## config.mk

```make
export PLATFORM = ihp-sg13g2
export DESIGN_NAME = fqmul_arbiter
export DESIGN_NICKNAME = d
export VERILOG_FILES = /design/src/rtl/fqmul_arbiter.sv
export SDC_FILE = /design/constraint.sdc
export NUM_CORES = 1
export LEC_CHECK = 0
export BUFFER_PORTS_ARGS = -buffer_cell sg13g2_buf_4
export CAP_MARGIN = 5
export CORE_UTILIZATION = 31
export CTS_CLUSTER_SIZE = 5
export DETAILED_ROUTE_END_ITERATION = 10
export HOLD_SLACK_MARGIN = 0.15
export PLACE_DENSITY_LB_ADDON = 0.1
export SYNTH_ARGS = -nofsm -noshare
export SYNTH_HDL_FRONTEND = slang
export SYNTH_SLANG_ARGS = --single-unit
```

## constraint.sdc

```tcl
create_clock -name clk -period 4.3 [get_ports clk]
set_input_delay 0.86 -clock clk [delete_from_list [all_inputs] [get_ports clk]]
set_output_delay 0.86 -clock clk [all_outputs]
set_load 0.01 [all_outputs]
```

## src/rtl/fqmul_arbiter.sv

```systemverilog
// Round-robin share of one fqmul among NREQ requesters (define FQMUL_ARB_FIXED_PRIO_EN for fixed priority).
// Accept-to-rsp_valid latency MUL_LAT+2; no response backpressure; flush blocks grants and drains in-flight ops.
module fqmul_arbiter #(
   parameter int NREQ    = 2,
   parameter int MUL_LAT = 2,
   localparam int TAG_W  = (NREQ > 1) ? $clog2(NREQ) : 1
) (
   input  logic                 clk,
   input  logic                 reset,
   input  logic [NREQ-1:0]      req_valid,
   input  logic [16*NREQ-1:0]   req_a,
   input  logic [16*NREQ-1:0]   req_b,
   output logic [NREQ-1:0]      req_ready,
   output logic [NREQ-1:0]      rsp_valid,
   output logic signed [15:0]   rsp_t,
   output logic                 mul_set,
   output logic signed [15:0]   mul_a,
   output logic signed [15:0]   mul_b,
   input  logic signed [15:0]   mul_t,
   input  logic                 flush,
   output logic                 flush_done,
   output logic                 busy
);

   typedef enum logic [1:0] {IDLE, ACTIVE, DRAIN} state_t;

   typedef struct packed {
      logic             vld;
      logic [TAG_W-1:0] tag;
   } tag_t;

   state_t           state, state_nxt;
   tag_t             pipe [0:MUL_LAT];
   logic [TAG_W-1:0] iss_tag;
   logic [TAG_W-1:0] gnt_idx;
   logic             accept;
   logic             allow;
   logic             busy_nxt;
   logic             fd_nxt;
`ifndef FQMUL_ARB_FIXED_PRIO_EN
   logic [TAG_W-1:0] ptr;
`endif

   always_comb begin
      req_ready = '0;
      gnt_idx   = '0;
      allow     = (state != DRAIN) && !flush;
`ifdef FQMUL_ARB_FIXED_PRIO_EN
      // scan downwards so the lowest valid index is the one left standing
      for (int i = NREQ - 1; i >= 0; i--) begin
         if (req_valid[i]) gnt_idx = TAG_W'(i);
      end
`else
      for (int k = NREQ - 1; k >= 0; k--) begin
         if (req_valid[(int'(ptr) + k) % NREQ]) gnt_idx = TAG_W'((int'(ptr) + k) % NREQ);
      end
`endif
      accept = allow && (|req_valid);
      if (accept) req_ready[gnt_idx] = 1'b1;
   end

   // busy_nxt is what busy will read after the coming edge; the FSM leaves ACTIVE on its fall
   always_comb begin
      busy     = mul_set;
      busy_nxt = accept | mul_set;
      for (int i = 0; i <= MUL_LAT; i++) begin
         busy = busy | pipe[i].vld;
         if (i < MUL_LAT) busy_nxt = busy_nxt | pipe[i].vld;
      end
   end

   always_comb begin
      state_nxt = state;
      fd_nxt    = 1'b0;
      case (state)
         IDLE: begin
            if (accept) state_nxt = ACTIVE;
            else if (flush && !flush_done) fd_nxt = 1'b1;
         end
         ACTIVE: begin
            if (flush) state_nxt = DRAIN;
            else if (!busy_nxt) state_nxt = IDLE;
         end
         DRAIN: begin
            if (!busy) begin
               fd_nxt    = 1'b1;
               state_nxt = IDLE;
            end
         end
         default: state_nxt = IDLE;
      endcase
   end

   always_ff @(posedge clk or posedge reset) begin
      if (reset) begin
         state      <= IDLE;
         mul_set    <= 1'b0;
         mul_a      <= '0;
         mul_b      <= '0;
         iss_tag    <= '0;
         rsp_valid  <= '0;
         rsp_t      <= '0;
         flush_done <= 1'b0;
         for (int i = 0; i <= MUL_LAT; i++) pipe[i] <= '0;
`ifndef FQMUL_ARB_FIXED_PRIO_EN
         ptr        <= '0;
`endif
      end else begin
         state      <= state_nxt;
         flush_done <= fd_nxt;
         mul_set    <= accept;
         if (accept) begin
            mul_a   <= req_a[16*int'(gnt_idx) +: 16];
            mul_b   <= req_b[16*int'(gnt_idx) +: 16];
            iss_tag <= gnt_idx;
`ifndef FQMUL_ARB_FIXED_PRIO_EN
            ptr     <= (int'(gnt_idx) == NREQ - 1) ? '0 : gnt_idx + 1'b1;
`endif
         end
         // tag rides alongside the fqmul pipe, entering as the multiplier samples its operands
         pipe[0].vld <= mul_set;
         pipe[0].tag <= iss_tag;
         for (int i = 1; i <= MUL_LAT; i++) pipe[i] <= pipe[i-1];
         rsp_valid <= '0;
         if (pipe[MUL_LAT].vld) begin
            rsp_valid[pipe[MUL_LAT].tag] <= 1'b1;
            rsp_t                        <= mul_t;
         end
      end
   end

endmodule

```

==> results of run 1 <==
## flip-flops by register name (all words and copies together) (netlist names)
register / flops
flush_done: 1
iss_tag: 1
mul_a: 16
mul_b: 16
mul_set: 1
pipe: 6
ptr: 1
rsp_t: 16
rsp_valid: 2
state: 2
## critical path, cell delays in order
cell and delay [ns]:
buf_4 0.06, nand2b_1 0.04, and4_1 0.29, buf_4 0.16
## kinds of logic (layout without fill, tap and decap cells)
family,Yosys count,after routing,share of synthesized area
flip-flops,62,62,0.643
buffers and inverters,51,219,0.118
AND/OR/NAND/NOR,14,14,0.0327
multiplexers,16,16,0.0615
AO/OA/AOI/OAI,69,69,0.145
## cells in the final DEF, fill, tap and decap left out, drive strengths merged, types with 2 or more instances in the layout
cell	count
a21oi	3
dfrbpq	62
mux2	16
o21ai	34
buf	179
and4	2
inv	40
a22oi	32
nand2b	2
## through the flow
step,util,setup WS (ns),area (sq um),total power [uW]
after global routing,0.469,1.97,6970,2010
final,0.469,2.03,6970,1920
after floorplan,-,2.14,4720,1260
after detailed placement,0.442,2.02,6560,1500
after global placement,0.442,2.03,6560,1500
after CTS,0.469,2.01,6970,1950
## final cells by class
cell class                      instances  area (sq um)  share of cell area
Clock buffer                           17           392              0.0562
Multi-Input combinational cell         99          1130               0.162
Clock inverter                          2          10.9             0.00156
Inverter                               38           214              0.0307
Timing Repair Buffer                  162          2180               0.314
Sequential cell                        62          3040               0.436
## layer usage
layer   wire (um)  global-route usage
Metal2       5810               0.146
Metal3       4890              0.0969
Metal4         24                   0
Metal5          0                   0
## power breakdown
group / total [uW] / internal (uW) / switching [uW]
Sequential: 1070 / 1010 / 58.5
Combinational: 422 / 252 / 170
Clock: 436 / 281 / 155
Total: 1920 / 1540 / 384
## how the worst max path moves through the flow
stage | slack, ns | start | to
5_1_grt | 1.97 | req_valid[0] | req_ready[1]
3_5_place_dp | 2.02 | req_valid[0] | req_ready[1]
6_report | 2.03 | req_valid[0] | req_ready[1]
3_3_place_gp | 2.03 | req_valid[1] | req_ready[0]
2_1_floorplan | 2.14 | reset | flush_done
4_1_cts | 2.01 | req_valid[0] | req_ready[1]
==> results.yml, run 1 <==
status:
  status: "finished, violations left"
  violations: "fanout limit"
clocking:
  htree_levels: 4
  worstSkewPairLatency_ns: 0.33
  cts.sinks: 62
  ctsHoldBuffers: 0
  cts_buffers: 17
  cts_root_buf: "buf_4"
  cts.path.max_buffers: 2
  cts_tree: "done"
  cts_resized: 0
  clk_pin_slew_ns: 0.03
  post_cts.repair.setup_buffers: 0
worst_setup_path:
  critPathMaxFanout: 7
  cp.required_ns: 3.44
  crit_path_end_kind: "output pin"
  r2r-start: "state[0]"
  arrival_ns: 1.41
  r2r_cells: 7
  r2r_slack_ns: 2.95
  r2r-end: "mul_a[10]"
  setup.worst_path.start_class: "primary input"
  worstSetupPathType: "primary input to output pin"
floorplanning:
  ioPinCount: 140
  die_h_um: 158
  tapCellCount: 0
  die_area_sq_mm: 0.0251
  rows: 32
  die_x_um: 158
  initial_core_util: 0.318
  coreArea_sq_mm: 0.0149
timing:
  period_needed_ns: 2.27
  slew_viol_final: 0
  fin_setup_tns_ns: 0
  setup_viol: 0
  finalCritPeriodShare: 0.528
  tightest_slew_ns: 0.226
  rsz0062_at_grt: "no"
  relSlewSlack: 0.910
  finClkSkew_ns: 0.00394
  fanout_violations: 1
  whs_ns: 0.194
  hold_viol: 0
  maxClockFrequency_mhz: 440
synthesis:
  synth_area_leaders: "dfrbpq_1, a22oi_1, o21ai_1, mux2_1, inv_1"
  synthesis.area_sq_mm: 0.00472
  synth_top_area_frac: 0.643
  synth_common_cells: "dfrbpq_1, inv_1, o21ai_1"
  yosysSeqAreaShare: 0.643
  syn_avg_cell_area_sq_um: 22.3
  synth_cells: 212
  yosys_warnings: 1
  syn_nets: 297
  ys_ff_latch: 62
  ys_types: 24
  synth.most_common_cell: "dfrbpq_1"
  yosysTopAreaCell: "dfrbpq_1"
  synth_top_flop_cell: "dfrbpq_1"
grt:
  antenna_found_initial: 0
  grt_pass1_vias: 2363
  grt_pass1_wl_um: 16300
  grt_max_degree: 17
  grt_util_all_layers: 0.0594
  grt-ovfl-total: 0
placed_design:
  place_inst: 361
  routabilityCongestion: 0.571
  port_buffers: 139
  hpwl_um: 8800
drt:
  drtPass1Iterations: 4
  via_per_inst: 5.34
  via_count: 2028
  ant_nets: 0
  drc: 0
  wire_per_inst_um: 28.2
  drt-total-wl_um: 10700
  dr.first_iter.drc_count: 88
finish:
  area_growth_pct: 47.5
  fin_cells: 380
  drive_above_1_share: 0.421
  n_fill_cell: 853
  diodes: 0
  nets: 465
power_and_ir_drop:
  p_per_area_mw_per_mm2: 276
  p_leak_uw: 0.556
  peakVddDrop_v: 0.00215
min_path:
  hold_path.startpoint: "pipe[2]"
  hold_class: "flip-flop to flip-flop"
  min_to: "pipe[0]"
  whs_path_depth: 0
flow_run:
  cap_violations: 0
Note: power is estimated with default switching activity, not from simulation.
==> run 2: changes to the inputs <==
- clock period: 4.3 -> 1.9 ns (I/O delays scaled with it)
==> run 2 against run 1 <==
Against the previous run: the flow still finishes with violations (fanout limit); combinational power grew 130%; register-to-register slack worse by 2.3 ns; sequential power is 130% higher; critical path type is now flip-flop to output pin; highest routed layer unchanged.
==> results.yml, run 2 (synthesis results as in run 1) <==
status:
  violations: "fanout limit"
  status: "finished, violations left"
grt:
  grt_util_all_layers: 0.0613
  grt_pass1_vias: 2333
  antenna_found_initial: 0
  grt_max_degree: 17
  grt_pass1_wl_um: 16800
  grt-ovfl-total: 0
floorplanning:
  ioPinCount: 140
  die_area_sq_mm: 0.0251
  coreArea_sq_mm: 0.0149
  tapCellCount: 0
  die_h_um: 158
  initial_core_util: 0.318
  die_x_um: 158
  rows: 32
finish:
  top_regs: "mul_a x16, mul_b x16, rsp_t x16"
  nets: 469
  drive_above_1_share: 0.424
  final_common_cell: "buf_4"
  area_growth_pct: 48.3
  n_fill_cell: 877
  postLayoutCoreUtil: 0.471
  layout_common_cells: "buf_4, dfrbpq_1, inv_1"
  final_area_sq_mm: 0.00700
  diodes: 0
worst_setup_path:
  cp-startpoint: "state[0]"
  critPathMaxFanout: 8
  cp_slowest_stage_delay_ns: 0.30
  arrival_ns: 1.12
  crit_chain: "nand2b_2, and4_1, buf_4"
  crit_path_top_delay_cell: "and4_1"
  crit_path_end_kind: "output pin"
  cp.required_ns: 1.52
  worstSetupPathType: "flip-flop to output pin"
  setup.worst_path.start_class: "flip-flop"
  r2r-start: "state[0]"
drt:
  drt-total-wl_um: 10900
  drc: 0
  drtPass1Iterations: 4
  metal4_length_um: 73
  via_per_inst: 5.36
  metal2Wirelength_um: 5910
  wire_per_inst_um: 28.5
  wl_metal3_um: 4950
  dr.first_iter.drc_count: 98
  maxUsedRoutingLayer: "Metal4"
  via_count: 2057
  ant_nets: 0
timing:
  maxClockFrequency_mhz: 667
  rsz0062_at_grt: "no"
  period_needed_ns: 1.50
  fin_setup_tns_ns: 0
  tightest_slew_ns: 0.242
  setup_viol: 0
  fanout_violations: 1
  hold_viol: 0
  relSlewSlack: 0.903
  slew_viol_final: 0
  finalCritPeriodShare: 0.789
  finClkSkew_ns: 0.00225
  setup_slack_ns: 0.402
clocking:
  cts_buffers: 17
  cts.sinks: 62
  ctsHoldBuffers: 0
  worstSkewPairLatency_ns: 0.33
  cts_root_buf: "buf_4"
  cts.path.max_buffers: 2
  post_cts.repair.setup_buffers: 0
  cts_tree: "done"
  htree_levels: 4
  cts_resized: 0
  clk_pin_slew_ns: 0.03
power_and_ir_drop:
  peakVddDrop_v: 0.0112
  p_per_area_mw_per_mm2: 623
  p_leak_uw: 0.548
placed_design:
  routabilityCongestion: 0.566
  dp_slack_ns: 0.476
  port_buffers: 139
  hpwl_um: 8970
  dpl_cell_area_sq_mm: 0.00660
min_path:
  hold_path.startpoint: "pipe[4]"
  hold_class: "flip-flop to flip-flop"
flow_run:
  cap_violations: 0
run 2: changes by cell type in the layout (fill, tap and decap cells not counted):
| cell | change |
|---|---|
| buf_1 | +1 |
| buf_2 | +3 |
run 2: layout make-up:
class / count / area (sq um) / area share
clock buffers: 17 / 392 / 0.0560
clock inverters: 2 / 10.9 / 0.00155
inverters: 38 / 214 / 0.0306
multi-input cells: 99 / 1130 / 0.161
flip-flops and latches: 62 / 3040 / 0.434
repair buffers: 166 / 2220 / 0.317
run 2: worst max-delay path: cells and delay by family, from the launching register on:
family                 cells  cell delay (ns)
buffers and inverters      1             0.16
AND/OR/NAND/NOR            2             0.43
flip-flops                 1             0.20
run 2: stage by stage:
stage          hold WS [ns]  instances  total power [uW]
3_5_place_dp          0.184        365              3410
5_1_grt               0.169        384              4580
6_report              0.191        384              4360
4_1_cts               0.187        384              4420
3_3_place_gp          0.184        365              3410
2_1_floorplan         0.184        212              2840
run 2: routing by layer:
layer,global-route usage,vias up
Metal3,0.103,16
Metal1,-,1130
Metal5,0,-
Metal2,0.148,911
Metal4,0,0
run 2: final timing paths:
path                                 to  slack (ns)  cells after the start
min in group asynchronous  rsp_valid[1]        0.40                      2
min                             pipe[2]        0.19                      0
min reg2reg                     pipe[2]        0.19                      0
max reg2reg                   mul_a[10]        0.63                      6
max                        req_ready[1]        0.40                      3
max in group asynchronous      mul_a[2]        0.99                      4
run 2: power by group:
group | switching [uW] | internal [uW] | total [uW]
registers | 134 | 2280 | 2410
clock network | 351 | 635 | 987
logic | 391 | 574 | 965
total | 876 | 3490 | 4360
==> run 3: changes to the inputs <==
- clock period: 1.9 -> 1.55 ns (I/O delays scaled with it)
==> run 3 against run 2 <==
Against the previous run: the flow still finishes with violations (fanout limit); clock skew increased by 0.0027 ns; global-route usage decreased by 0.16 points; combinational power increased by 22%; sequential share of layout area decreased by 0.92 points; cell area increased by 2.2%; count of clock-buffer cells in the layout unchanged; register-to-register slack got worse by 0.20 ns; first-iteration DRC count decreased by 8.2%; total power increased by 23%; wire length decreased by 0.27%; via count about the same; largest cell class unchanged.
==> results.yml, run 3 (synthesis results as in run 1) <==
clocking:
  clk_pin_slew_ns: 0.03
  cts_buffers: 17
  cts_tree: "done"
  post_cts.repair.setup_buffers: 0
  cts.sinks: 62
  cts_root_buf: "buf_4"
  cts.path.max_buffers: 2
  htree_levels: 4
  worstSkewPairLatency_ns: 0.32
finish:
  diodes: 0
  drive_above_1_share: 0.413
  area_growth_pct: 51.5
  top_regs: "mul_a x16, mul_b x16, rsp_t x16"
  nets: 480
  postLayoutCoreUtil: 0.481
  final_common_cell: "buf_4"
  final_area_sq_mm: 0.00715
  layout_common_cells: "buf_4, dfrbpq_1, inv_1"
worst_setup_path:
  r2r_slack_ns: 0.43
  arrival_ns: 1.09
  cp.required_ns: 1.24
  crit_path_end_kind: "output pin"
  worstSetupPathType: "flip-flop to output pin"
  r2r-end: "mul_a[11]"
  r2r_cells: 5
  setup.worst_path.start_class: "flip-flop"
  r2r-start: "state[0]"
  critPathMaxFanout: 7
drt:
  dr.first_iter.drc_count: 90
  via_count: 2056
  via_per_inst: 5.21
  drtPass1Iterations: 4
  wire_per_inst_um: 27.6
  ant_nets: 0
  drt-total-wl_um: 10900
  drc: 0
floorplanning:
  rows: 32
  tapCellCount: 0
  die_x_um: 158
  initial_core_util: 0.318
  ioPinCount: 140
  coreArea_sq_mm: 0.0149
  die_h_um: 158
  die_area_sq_mm: 0.0251
min_path:
  whs_path_depth: 3
  hold_path.startpoint: "req_b[9]"
  min_to: "mul_b[9]"
  hold_class: "primary input to flip-flop"
flow_run:
  cap_violations: 0
timing:
  fanout_violations: 1
  finalCritPeriodShare: 0.905
  finClkSkew_ns: 0.00494
  period_needed_ns: 1.40
  whs_ns: 0.179
  setup_viol: 0
  setup_slack_ns: 0.148
  rsz0062_at_grt: "no"
  fin_setup_tns_ns: 0
  relSlewSlack: 0.913
  tightest_slew_ns: 0.218
  slew_viol_final: 0
  hold_viol: 0
  maxClockFrequency_mhz: 713
grt:
  grt_pass1_wl_um: 16300
  grt-ovfl-total: 0
  grt_util_all_layers: 0.0597
  antenna_found_initial: 0
  grt_max_degree: 17
  grt_pass1_vias: 2357
placed_design:
  dp_slack_ns: 0.315
  routabilityCongestion: 0.548
  dpl_cell_area_sq_mm: 0.00662
  port_buffers: 139
  hpwl_um: 8900
status:
  violations: "fanout limit"
  status: "finished, violations left"
power_and_ir_drop:
  p_per_area_mw_per_mm2: 748
  peakVddDrop_v: 0.00691
  p_leak_uw: 0.548
-- run 3: area by class of cell --
class | count | area (sq um)
multi-input cells | 99 | 1130
clock inverters | 2 | 10.9
flip-flops and latches | 62 | 3040
clock buffers | 17 | 392
repair buffers | 177 | 2370
fillers | 846 | 7710
inverters | 38 | 216
-- run 3: stage by stage --
stage               total power (uW)  cells
finish                          5350    395
global placement                4170    368
detailed placement              4170    368
CTS                             5410    388
floorplan                       3480    212
global route                    5610    395
-- run 3: worst max path at each step --
stage | startpoint | to | slack [ns] | cells after the start
3_3_place_gp | req_valid[0] | mul_b[14] | 0.36 | 6
2_1_floorplan | reset | flush_done | 0.50 | 1
6_report | state[0] | req_ready[1] | 0.15 | 3
5_1_grt | state[0] | req_ready[1] | 0.04 | 3
4_1_cts | state[0] | req_ready[0] | 0.07 | 3
3_5_place_dp | flush | mul_a[11] | 0.32 | 6
-- run 3: metal layers --
metal | wire length, um | GRT usage | up-vias
Metal5 | 0 | 0 | -
Metal2 | 5890 | 0.144 | 905
Metal4 | 10 | 0 | 0
Metal1 | - | - | 1147
Metal3 | 5000 | 0.0997 | 4
-- run 3: critical path, cell delays in order (launching register included) --
cell,delay [ns]
dfrbpq_1,0.20
nand2b_2,0.12
and4_1,0.29
buf_4,0.16
-- run 3: what timing repair did --
item                                    in CTS  in global routing
hold buffers                                 1                  7
endpoints found under the setup margin       0                  1
gates resized for setup                      0                  1
hold endpoints to repair                     2                  7
-- run 3: power by group --
group          total (uW)  internal [uW]  switching (uW)
combinational        1180            715             466
sequential           2960           2790             163
clock                1210            779             434
